===== src/rtl/inst_fetch_unit.sv =====
// Instruction fetch stage: PC, single-outstanding imem handshake and a small {pc, inst} queue toward IF/ID.
// Optional macro IFU_BYPASS_EN forwards a response straight to the outputs when the queue is empty.
module inst_fetch_unit #(
    parameter int unsigned DEPTH    = 2,
    parameter logic [31:0] RESET_PC = 32'h0000_0000
) (
    input  logic        clk_i,
    input  logic        rst_i,
    input  logic        start_i,
    output logic        imem_req_o,
    output logic [31:0] imem_addr_o,
    input  logic        imem_valid_i,
    input  logic [31:0] imem_data_i,
    input  logic        stall_i,
    input  logic        branch_i,
    input  logic [31:0] branch_target_i,
    output logic [31:0] inst_o,
    output logic [31:0] pc_o,
    output logic        inst_valid_o,
    output logic        flush_o
);
    localparam int unsigned AW = (DEPTH > 1) ? $clog2(DEPTH) : 1;
    localparam int unsigned CW = AW + 1;

    typedef enum logic [1:0] {
        S_IDLE  = 2'd0,
        S_FETCH = 2'd1,
        S_WAIT  = 2'd2,
        S_DRAIN = 2'd3
    } state_t;

    state_t        state_q, state_d;
    logic [31:0]   fpc_q, fpc_d;
    logic [31:0]   addr_q, addr_d;
    logic          req_q, req_d;
    logic          flush_q, flush_d;
    logic [31:0]   qinst_q [DEPTH];
    logic [31:0]   qpc_q   [DEPTH];
    logic [AW-1:0] rd_q, rd_d, wr_q, wr_d;
    logic [CW-1:0] cnt_q, cnt_d;

    logic          accept_s, redirect_s, push_s, pop_s, bypass_s, head_valid_s;
    logic          unused_tgt_s;

    assign unused_tgt_s = ^branch_target_i[1:0];
    assign accept_s     = req_q && imem_valid_i && (state_q != S_IDLE);
    assign redirect_s   = branch_i && (state_q != S_IDLE);
    assign head_valid_s = (cnt_q != CW'(0));

`ifdef IFU_BYPASS_EN
    assign bypass_s = accept_s && (state_q == S_WAIT) && !head_valid_s && !branch_i && !stall_i;
`else
    assign bypass_s = 1'b0;
`endif

    assign push_s = accept_s && (state_q == S_WAIT) && !redirect_s && !bypass_s;
    // A redirect wins over consumption: the head is discarded, not delivered.
    assign pop_s  = head_valid_s && !stall_i && !redirect_s;

    assign imem_req_o  = req_q;
    assign imem_addr_o = addr_q;
    assign flush_o     = flush_q;

`ifdef IFU_BYPASS_EN
    assign inst_o       = bypass_s ? imem_data_i : qinst_q[rd_q];
    assign pc_o         = bypass_s ? addr_q      : qpc_q[rd_q];
    assign inst_valid_o = head_valid_s || bypass_s;
`else
    assign inst_o       = qinst_q[rd_q];
    assign pc_o         = qpc_q[rd_q];
    assign inst_valid_o = head_valid_s;
`endif

    // Fetch FSM: next state, request/address and fetch PC.
    always_comb begin
        state_d = state_q;
        fpc_d   = fpc_q;
        addr_d  = addr_q;
        req_d   = req_q;
        flush_d = redirect_s;
        case (state_q)
            S_IDLE: begin
                if (start_i) state_d = S_FETCH;
                else         state_d = S_IDLE;
            end
            S_FETCH: begin
                // The in-flight response always has a slot because we only ask while a slot is free.
                if (!redirect_s && (cnt_q < CW'(DEPTH))) begin
                    req_d   = 1'b1;
                    addr_d  = fpc_q;
                    state_d = S_WAIT;
                end else begin
                    state_d = S_FETCH;
                end
            end
            S_WAIT: begin
                if (accept_s) begin
                    req_d   = 1'b0;
                    state_d = S_FETCH;
                    fpc_d   = fpc_q + 32'd4;
                end else if (redirect_s) begin
                    state_d = S_DRAIN;
                end else begin
                    state_d = S_WAIT;
                end
            end
            S_DRAIN: begin
                if (accept_s) begin
                    req_d   = 1'b0;
                    state_d = S_FETCH;
                end else begin
                    state_d = S_DRAIN;
                end
            end
            default: begin
                req_d   = 1'b0;
                state_d = S_IDLE;
            end
        endcase
        if (redirect_s) fpc_d = {branch_target_i[31:2], 2'b00};
        else            fpc_d = fpc_d;
    end

    // Queue pointer and occupancy update.
    always_comb begin
        rd_d  = rd_q;
        wr_d  = wr_q;
        cnt_d = cnt_q;
        if (redirect_s) begin
            rd_d  = AW'(0);
            wr_d  = AW'(0);
            cnt_d = CW'(0);
        end else begin
            if (push_s) wr_d = wr_q + AW'(1);
            else        wr_d = wr_q;
            if (pop_s)  rd_d = rd_q + AW'(1);
            else        rd_d = rd_q;
            case ({push_s, pop_s})
                2'b10:   cnt_d = cnt_q + CW'(1);
                2'b01:   cnt_d = cnt_q - CW'(1);
                default: cnt_d = cnt_q;
            endcase
        end
    end

    // State registers with synchronous active-low reset.
    always_ff @(posedge clk_i) begin
        if (!rst_i) begin
            state_q <= S_IDLE;
            fpc_q   <= RESET_PC;
            addr_q  <= RESET_PC;
            req_q   <= 1'b0;
            flush_q <= 1'b0;
            rd_q    <= AW'(0);
            wr_q    <= AW'(0);
            cnt_q   <= CW'(0);
            for (int i = 0; i < int'(DEPTH); i++) begin
                qinst_q[i] <= 32'h0000_0000;
                qpc_q[i]   <= 32'h0000_0000;
            end
        end else begin
            state_q <= state_d;
            fpc_q   <= fpc_d;
            addr_q  <= addr_d;
            req_q   <= req_d;
            flush_q <= flush_d;
            rd_q    <= rd_d;
            wr_q    <= wr_d;
            cnt_q   <= cnt_d;
            if (push_s) begin
                qinst_q[wr_q] <= imem_data_i;
                qpc_q[wr_q]   <= addr_q;
            end
        end
    end
endmodule


===== config.mk =====
export PLATFORM = asap7
export DESIGN_NAME = inst_fetch_unit
export DESIGN_NICKNAME = d
export VERILOG_FILES = /design/src/rtl/inst_fetch_unit.sv
export SDC_FILE = /design/constraint.sdc
export NUM_CORES = 1
export LEC_CHECK = 0
export BUFFER_PORTS_ARGS = -buffer_cell BUFx4_ASAP7_75t_R
export CAP_MARGIN = 40
export CORE_MARGIN = 1.2
export CORE_UTILIZATION = 30
export CORNER = WC
export DETAILED_ROUTE_END_ITERATION = 10
export GPL_ROUTABILITY_DRIVEN = 0
export PLACE_DENSITY = 0.53
export SLEW_MARGIN = 10
export SYNTH_ARGS = -nofsm -noshare
export SYNTH_HDL_FRONTEND = slang
export SYNTH_SLANG_ARGS = --single-unit

===== constraint.sdc =====
# times in ps, capacitances in fF
create_clock -name clk_i -period 600 [get_ports clk_i]
set_input_delay 120 -clock clk_i [delete_from_list [all_inputs] [get_ports clk_i]]
set_output_delay 120 -clock clk_i [all_outputs]
set_load 1 [all_outputs]

==> results of run 1 <==
==> logic make-up (layout without fill, tap and decap cells) <==
logic type             Yosys count  after routing  synth area share
AND/OR/NAND/NOR                337            337            0.2253
other                            1              4         0.0003244
flip-flops                     193            193            0.4174
AO/OA/AOI/OAI                  300            300            0.2280
buffers and inverters          293            390            0.1219
XOR/XNOR                         6              6          0.007137
==> power by group through the flow <==
stage | clock (mW) | combinational, mW | sequential [mW]
2_1_floorplan | 0 | 0.0510 | 0.334
3_3_place_gp | 0 | 0.0698 | 0.337
3_5_place_dp | 0 | 0.0699 | 0.336
4_1_cts | 0.279 | 0.0702 | 0.325
5_1_grt | 0.290 | 0.0735 | 0.326
6_report | 0.274 | 0.0695 | 0.325
==> synthesized netlist by cell type <==
library cell	count	area share
AND4x1	8	0.0061
OR5x1	6	0.0052
AO221x1	3	0.0032
DFFHQNx1	193	0.42
NOR2x1	5	0.0032
NAND2x2	1	0.0011
OAI21x1	35	0.030
AND3x1	117	0.076
AO32x1	21	0.018
NAND3x1	1	0.0012
TIELOx1	1	0.00032
NAND2x1	98	0.064
OR4x1	16	0.012
OR2x2	3	0.0019
OR3x1	60	0.039
XNOR2x2	5	0.0059
AO21x1	116	0.075
INVx1	171	0.055
BUFx3	4	0.0026
AND2x2	17	0.011
BUFx2	118	0.064
OA211x2	38	0.033
OA31x2	1	0.0016
AOI211x1	1	0.0013
AND5x1	3	0.0026
NOR3x1	2	0.0024
AOI21x1	5	0.0043
XOR2x2	1	0.0012
OAI22x1	1	0.0011
OA21x2	79	0.060
==> flip-flops by register name (all words and copies together) (netlist names), named ones only <==
| name | flops |
|---|---|
| cnt_q | 2 |
| state_q | 2 |
| rd_q | 1 |
| flush_o | 1 |
| imem_addr_o | 30 |
| qinst_q | 64 |
| imem_req_o | 1 |
| wr_q | 1 |
| qpc_q | 60 |
| fpc_q | 30 |
==> layout by cell type, fill, tap and decap left out, drive strengths merged, types with 6 or more instances in the layout <==
cell type / instances
OR5: 6
OR4: 16
AND2: 17
INV: 179
BUF: 208
AO32: 21
AO21: 116
DFFHQN: 193
OA21: 79
NAND2: 99
AND4: 8
OR3: 60
AND3: 117
OAI21: 35
OA211: 38
==> layer usage <==
metal,global-route usage,wire length [µm],vias to the layer above
M6,0,0,0
M2,0.1776,1484,5369
M1,-,-,3921
M7,0,0,-
M5,0.02169,117,0
M3,0.1269,1435,517
M4,0.02814,283,107
==> metrics by stage <==
| stage | setup TNS [ps] | setup WS (ps) | utilization | area [µm²] |
|---|---|---|---|---|
| after CTS | 0 | 12.69 | 0.3555 | 156.1 |
| after global placement | 0 | 68.97 | 0.3399 | 149.2 |
| after detailed placement | 0 | 65.72 | 0.3399 | 149.2 |
| after global routing | -77.81 | -6.700 | 0.3558 | 156.2 |
| after floorplan | 0 | 115.8 | - | 135.0 |
| final | 0 | 22.08 | 0.3558 | 156.2 |
==> cell type report <==
cell class                      instances  share of cell area
Clock buffer                           21             0.03127
Clock inverter                         11             0.01157
Inverter                              171             0.04798
Multi-Input combinational cell        643              0.3974
Sequential cell                       193              0.3605
Tap cell                              154             0.02875
Tie cell                                4            0.001120
Timing Repair Buffer                  187              0.1214
==> worst max-delay path: cells and delay by family (launching register included) <==
family / cells / cell delay [ps]
AO/OA/AOI/OAI: 1 / 37
AND/OR/NAND/NOR: 1 / 30
buffers and inverters: 2 / 103
flip-flops: 1 / 137
==> timing repair <==
action,4_1_cts,5_1_grt
gates resized for setup,1,2
setup buffers,2,1
setup endpoints to repair,55,29
==> worst paths after layout <==
check	cells after the start	slack [ps]	from	to
setup reg to reg	5	80	fpc_q[2]	fpc_q[28]
setup / recovery	4	22	flip-flop	inst_o[6]
hold reg to reg	1	75	imem_addr_o[10]	qpc_q[0][10]
hold / removal	2	24	imem_data_i[1]	qinst_q[0][1]
==> results.json, run 1 <==
{
  "peakVddDrop_mv": 2.536,
  "area_growth_syn_to_layout_pct": 15.85,
  "dp_cells": 1349,
  "die_area_um2": 556.9,
  "hp-class": "in2reg",
  "clock_latency_ps": 137,
  "clock_skew_ps": 11.75,
  "p_leak_nw": 2352,
  "critPathLaunchType": "flip-flop",
  "fin_crit_sh": 0.9632,
  "internal_power_mw": 0.4964,
  "end_kind": "primary output",
  "critPathKind": "reg2out",
  "power_switching_mw": 0.1699,
  "slew_headroom": 0.2294,
  "num-nets-final": 1287,
  "synth.avg_cell_area_um2": 0.1193,
  "cts_root_buffer": "BUFx4",
  "ys_seq_area_frac": 0.4174,
  "fp-row-count": 77,
  "wl_per_cell_um": 2.399,
  "die_x_um": 23.60,
  "drv_slew": 0,
  "seqCellArea_um2": 56.31,
  "ys_seq_elements": 193,
  "drt_first_pass_iters": 4,
  "ios": 169,
  "grt.overflow.total": 0,
  "status": "finished, final reports clean",
  "maxCapViolCount": 0,
  "hold_buffers": 0,
  "p_comb_frac": 0.104,
  "hold_viol": 0,
  "core_area_um2": 439.0,
  "vias": 9914,
  "fin_hold_ws_ps": 24.00,
  "final_antenna_net_count": 0,
  "drc": 0,
  "fillCellCount": 2186,
  "portBuffers": 162,
  "initial_core_util": 0.3071,
  "tightestPinTransition_ps": 246.6,
  "cts_buffer_depth": 2,
  "pwr-share-seq": 0.487,
  "vias_per_cell": 7.163,
  "diodes": 0,
  "ys_warn_count": 1,
  "cts_tree": "done",
  "rsz0062_at_grt": "yes",
  "drive_gt1_frac": 0.2976,
  "place_hpwl_um": 2228,
  "grt_pass1_wl_um": 4984,
  "cts_made_buffers": 17,
  "final.min_clock_period_ps": 577.9,
  "arrival_ps": 458,
  "htreeDepth": 4,
  "grt_pass1_vias": 8951,
  "p_clk_frac": 0.409,
  "p_per_area_nw_per_um2": 4281,
  "instances_no_fill": 1384,
  "cts.sinks": 193,
  "die_y_um": 23.60,
  "cp_max_fo": 38,
  "crit_slowest_cell": "DFFHQNx3",
  "totalPowerFinal_mw": 0.6686,
  "clock.fmax_ghz": 1.730,
  "path_cells": "BUFx6f > NAND2x1 > OA21x2 > BUFx4",
  "first_iter_violations": 323,
  "syn_inst": 1130,
  "syn_area_um2": 134.8,
  "synth.distinct_cells": 30,
  "drt-total-wl_um": 3320,
  "multi_input_area_um2": 62.07,
  "path_clk_slew_ps": 30,
  "required_ps": 480,
  "critPathMaxStageDelay_ps": 137,
  "finalSetupViolations": 0,
  "grt_max_degree": 73,
  "grtUsageTotal": 0.07193,
  "p_sw_frac": 0.2541
}
No activity file was read; power rests on OpenSTA's default activity.
==> run 2, diff against run 1 <==
Settings changed: BUFFER_PORTS_ARGS -buffer_cell BUFx4_ASAP7_75t_R to not set, CORE_UTILIZATION 30 to 35, DONT_BUFFER_PORTS set to 1, PLACE_DENSITY 0.53 to 0.54.
==> run 2 against run 1 <==
Effect of this change:
- setup slack gained 0.67 ps
- core utilization grew 1.6 points
- fmax grew 0.12%
- clock power shrank 4%
- combinational power shrank 25%
- register-to-register slack gained 7 ps
- die area shrank 13%
- largest power group unchanged
==> results.json, run 2 (synthesis gave the netlist of run 1 again) <==
{
  "fin_crit_sh": 0.9621,
  "clock_skew_ps": 9.744,
  "cts_root_buffer": "BUFx4",
  "num-nets-final": 1161,
  "place_hpwl_um": 2064,
  "cts_tree": "done",
  "final.min_clock_period_ps": 577.3,
  "cts_made_buffers": 17,
  "initial_core_util": 0.3548,
  "drt_first_pass_iters": 4,
  "reg_top3": "qinst_q (64), qpc_q (60)",
  "cp_max_fo": 42,
  "core_area_um2": 380.0,
  "maxCapViolCount": 0,
  "final.setup.tns_ps": 0,
  "portBuffers": 0,
  "die_area_um2": 485.1,
  "min_from": "branch_target_i[7]",
  "die_x_um": 22.03,
  "p_per_area_nw_per_um2": 4544,
  "critPathMaxStageDelay_ps": 154,
  "drt-total-wl_um": 3193,
  "drv_slew": 0,
  "hold_end": "fpc_q[7]",
  "required_ps": 480,
  "grt_max_degree": 159,
  "r2r_start": "fpc_q[4]",
  "largest_register_ffs": 64,
  "fin_hold_ws_ps": 13.25,
  "finalSetupViolations": 0,
  "rsz0062_at_grt": "no",
  "htreeDepth": 4,
  "ios": 169,
  "hp-class": "in2reg",
  "final_common_cell": "DFFHQNx1",
  "tightestPinTransition_ps": 206.5,
  "fp-row-count": 72,
  "diodes": 0,
  "arrival_ps": 457,
  "regMostFlops": "qinst_q",
  "p_leak_nw": 1901,
  "area_growth_syn_to_layout_pct": 4.748,
  "critPathLaunchType": "flip-flop",
  "vias": 9443,
  "peakVddDrop_mv": 1.529,
  "mostFrequentLayoutCells": "DFFHQNx1, INVx1, AND3x1, AO21x1, NAND2x1",
  "final_antenna_net_count": 0,
  "wl_per_cell_um": 2.558,
  "path_clk_slew_ps": 28,
  "worstHoldPathCells": 1,
  "r2r_end": "fpc_q[30]",
  "worst_r2r_path_depth": 5,
  "cts.sinks": 193,
  "clock.fmax_ghz": 1.732,
  "dpl-instance-area_um2": 132.3,
  "first_iter_violations": 239,
  "drive_gt1_frac": 0.2174,
  "r2r_setup_slack_ps": 87,
  "fin_area_um2": 141.2,
  "critPathKind": "reg2out",
  "grt_pass1_wl_um": 4747,
  "crit_slowest_cell": "DFFHQNx3",
  "vias_per_cell": 7.567,
  "drc": 0,
  "status": "finished, final reports clean",
  "grtUsageTotal": 0.07819,
  "slew_headroom": 0.3548,
  "clock_latency_ps": 132,
  "end_kind": "primary output",
  "grt.overflow.total": 0,
  "cts_buffer_depth": 2,
  "post-cts-setup-buffers": 0,
  "grt_pass1_vias": 8377,
  "path_cells": "BUFx6f > NAND2x1 > OA21x2",
  "die_y_um": 22.03,
  "hold_viol": 0
}
-- run 2: what timing repair did --
action / 4_1_cts / 5_1_grt
hold buffers: 38 / 3
resized for setup: 1 / 2
endpoints found under the setup margin: 13 / 14
endpoints found under the hold margin: 73 / 5
pin swaps: 0 / 0
gates cloned: 0 / 0
-- run 2: worst max-delay path by stage --
stage | from | endpoint | slack [ps] | cells after the start
global placement | fpc_q[2] | fpc_q[30] | 100 | 5
finish | flip-flop | inst_o[3] | 23 | 3
CTS | flip-flop | pc_o[28] | 10 | 3
floorplan | fpc_q[4] | fpc_q[26] | 116 | 8
detailed placement | fpc_q[2] | fpc_q[30] | 100 | 5
global route | flip-flop | inst_o[0] | 2 | 3
-- run 2: metal layers --
| metal | wire length (µm) | GRT usage |
|---|---|---|
| M6 | 0 | 0 |
| M2 | 1363 | 0.1859 |
| M4 | 328 | 0.03569 |
| M7 | 0 | 0 |
| M3 | 1395 | 0.1402 |
| M5 | 106 | 0.02287 |
-- run 2: critical path, delay by kind of cell, from the launching register on --
kind                   cells  cell delay (ps)
buffers and inverters      1               68
and+or+nand+nor            1               36
DFF                        1              154
AOI/OAI and AO/OA          1               39
-- run 2: layout make-up --
cell class | instances | area (µm²)
clock inverters | 6 | 0.6124
multi-input cells | 643 | 62.07
tie cells | 4 | 0.1750
repair buffers | 61 | 5.045
inverters | 171 | 7.494
well taps | 144 | 4.199
fillers | 1910 | 238.8
flip-flops and latches | 193 | 56.31
clock buffers | 26 | 5.322
-- run 2: through the flow --
stage | cells | worst slack [ps] | power (mW) | util
5_1_grt | 1248 | 2.170 | 0.6589 | 0.3716
2_1_floorplan | 1133 | 115.8 | 0.3851 | -
3_3_place_gp | 1175 | 99.54 | 0.3839 | 0.3480
4_1_cts | 1245 | 10.48 | 0.6463 | 0.3710
3_5_place_dp | 1175 | 99.53 | 0.3840 | 0.3480
6_report | 1248 | 22.74 | 0.6416 | 0.3716
-- run 2: power breakdown --
group | total, mW | internal [mW] | switching, mW
Sequential | 0.326 | 0.314 | 0.0112
Combinational | 0.0519 | 0.0241 | 0.0265
Clock | 0.264 | 0.149 | 0.115
Total | 0.642 | 0.487 | 0.153
==> run 3, diff against run 2 <==
Settings changed: ABC_AREA set to 1.
==> run 3 against run 2 <==
Effect of this change:
- sequential power about the same
- clock power is 6% lower
- cell count is 5.2% higher
- total power increased by 2.8%
- fmax grew 5.0%
- sequential share of layout area is 2.1 points lower
- routed wire length fell by 2.1%
- via count is 5.9% lower
- register-to-register slack better by 9 ps
- hold slack better by 3.5 ps
- non-clock buffer count is 2 higher
- first-iteration DRC count fell by 40%
==> results.json, run 3 <==
{
  "peakVddDrop_mv": 1.502,
  "ios": 169,
  "crit_slowest_cell": "DFFHQNx3",
  "p_per_area_nw_per_um2": 4420,
  "synth_common_cells": "NOR2x1, DFFHQNx1, INVx1",
  "synth.distinct_cells": 29,
  "multi_input_area_um2": 71.06,
  "drv_slew": 0,
  "largest_register_ffs": 64,
  "critPathBufInv": 1,
  "final.min_clock_period_ps": 550.0,
  "core_area_um2": 393.8,
  "synth_top_cell_by_area": "DFFHQNx1",
  "die_area_um2": 504.8,
  "hp-class": "in2reg",
  "synth.avg_cell_area_um2": 0.1237,
  "ys_top_cells_by_area": "DFFHQNx1, NOR2x1, AO21x2",
  "required_ps": 480,
  "cts_buffer_depth": 2,
  "drt-total-wl_um": 3125,
  "dr_wl_m4_um": 252,
  "die_x_um": 22.47,
  "critPathLaunchType": "flip-flop",
  "grt.overflow.total": 0,
  "vias": 8884,
  "first_iter_violations": 144,
  "syn_area_um2": 140.9,
  "cts_made_buffers": 17,
  "finalSetupViolations": 0,
  "grt_max_degree": 35,
  "critPathKind": "reg2out",
  "htreeDepth": 4,
  "path_cells": "BUFx5 > NOR2x1 > AO21x1",
  "diodes": 0,
  "grt_pass1_wl_um": 4666,
  "fin_area_um2": 149.2,
  "drive_gt1_frac": 0.2828,
  "post_cts_resized": 0,
  "clock_latency_ps": 130,
  "yosysMostFrequentCell": "NOR2x1",
  "ys_seq_elements": 193,
  "place_hpwl_um": 2291,
  "die_y_um": 22.47,
  "cts_tree": "done",
  "grtUsageTotal": 0.07457,
  "cp_top_family": "flip-flops",
  "wl_per_cell_um": 2.380,
  "regMostFlops": "qinst_q",
  "area_growth_syn_to_layout_pct": 5.855,
  "cp_max_fo": 19,
  "fillCellCount": 1994,
  "cts_root_buffer": "BUFx4",
  "reg_top3": "qinst_q (64), qpc_q (60)",
  "maxCapViolCount": 0,
  "async_flop_share": 0,
  "num-nets-final": 1224,
  "synth_ff_type": "DFFHQNx1",
  "initial_core_util": 0.3579,
  "status": "finished, final reports clean",
  "drt_first_pass_iters": 4,
  "cts.sinks": 193,
  "rsz0062_at_grt": "no",
  "m2Wirelength_um": 1369,
  "arrival_ps": 430,
  "slew_headroom": 0.3806,
  "path_clk_slew_ps": 28,
  "final.setup.tns_ps": 0,
  "p_leak_nw": 1976,
  "route.m3.wl_um": 1414,
  "fin_hold_ws_ps": 16.74,
  "ys_warn_count": 1,
  "drc": 0,
  "syn_inst": 1139,
  "seqCellArea_um2": 56.31,
  "final_common_cell": "NOR2x1",
  "mostFrequentLayoutCells": "NOR2x1, DFFHQNx1, INVx1, AO21x2, AO21x1",
  "final_antenna_net_count": 0,
  "clock.fmax_ghz": 1.818,
  "end_kind": "primary output",
  "ys_seq_area_frac": 0.3993,
  "tightestPinTransition_ps": 198.2,
  "critPathMaxStageDelay_ps": 158,
  "yosysTopAreaCellShare": 0.3993,
  "clock_skew_ps": 8.623,
  "vias_per_cell": 6.766,
  "hold_viol": 0,
  "fp-row-count": 73,
  "grt_pass1_vias": 8186,
  "portBuffers": 0,
  "instances_no_fill": 1313,
  "dp_cells": 1243,
  "fin_crit_sh": 0.9167,
  "dpl-instance-area_um2": 140.6
}
==> run 3: cell type report <==
| class | count | share of cell area |
|---|---|---|
| multi-input combinational | 740 | 0.4763 |
| clock buffer | 23 | 0.03156 |
| timing repair buffer | 63 | 0.03811 |
| clock inverter | 9 | 0.006743 |
| tie | 4 | 0.001173 |
| tap | 146 | 0.02854 |
| sequential | 193 | 0.3774 |
| inverter | 135 | 0.04016 |
==> run 3: metal layers <==
metal / track usage / vias to the layer above
M1: - / 3650
M2: 0.1741 / 4793
M3: 0.1405 / 352
M4: 0.03079 / 87
M5: 0.01979 / 2
M6: 0 / 0
M7: 0 / -
==> run 3: stage by stage <==
step / util / worst slack [ps] / power (mW)
2_1_floorplan: - / 159.5 / 0.4136
3_3_place_gp: 0.3571 / 100.7 / 0.4194
3_5_place_dp: 0.3571 / 97.42 / 0.4198
4_1_cts: 0.3785 / 18.24 / 0.6670
5_1_grt: 0.3789 / 25.36 / 0.6815
6_report: 0.3789 / 49.98 / 0.6595
==> run 3: cells by family (layout without fill, tap and decap cells) <==
| kind of cell | count (synthesis) | after routing | share of synthesized area |
|---|---|---|---|
| AO/OA/AOI/OAI | 364 | 364 | 0.2642 |
| XOR/XNOR | 3 | 3 | 0.003414 |
| buffers and inverters | 205 | 230 | 0.09641 |
| flip-flops | 193 | 193 | 0.3993 |
| other | 1 | 4 | 0.0003103 |
| AND/OR/NAND/NOR | 373 | 373 | 0.2364 |
==> run 3: timing repair <==
item	in CTS	in global routing
setup buffers	0	1
endpoints found under the setup margin	0	2
hold endpoints to repair	73	0
hold buffers	37	0
==> run 3: worst paths after layout <==
path	from	end	slack (ps)	depth (start not counted)
max	flip-flop	pc_o[16]	50	3
min	rst_i	fpc_q[6]	17	2
max reg2reg	state_q[0]	qinst_q[1][27]	95	8
min reg2reg	imem_addr_o[16]	imem_addr_o[16]	78	1
==> run 3: report_power, final <==
group / leakage, nW / switching, mW / internal (mW) / total, mW
Sequential: 492 / 0.00836 / 0.319 / 0.327
Clock: 110 / 0.113 / 0.135 / 0.248
Combinational: 1370 / 0.0503 / 0.0326 / 0.0842
==> run 3: worst register-to-register path, stage by stage, from the launching register on <==
cell      delay [ps]
DFFHQNx1         114
NAND2x2           59
NAND2x2           44
NAND2x2           32
NOR2x2            25
AO21x2            84
BUFx6f            67
NOR2x1            32
AO21x2            27
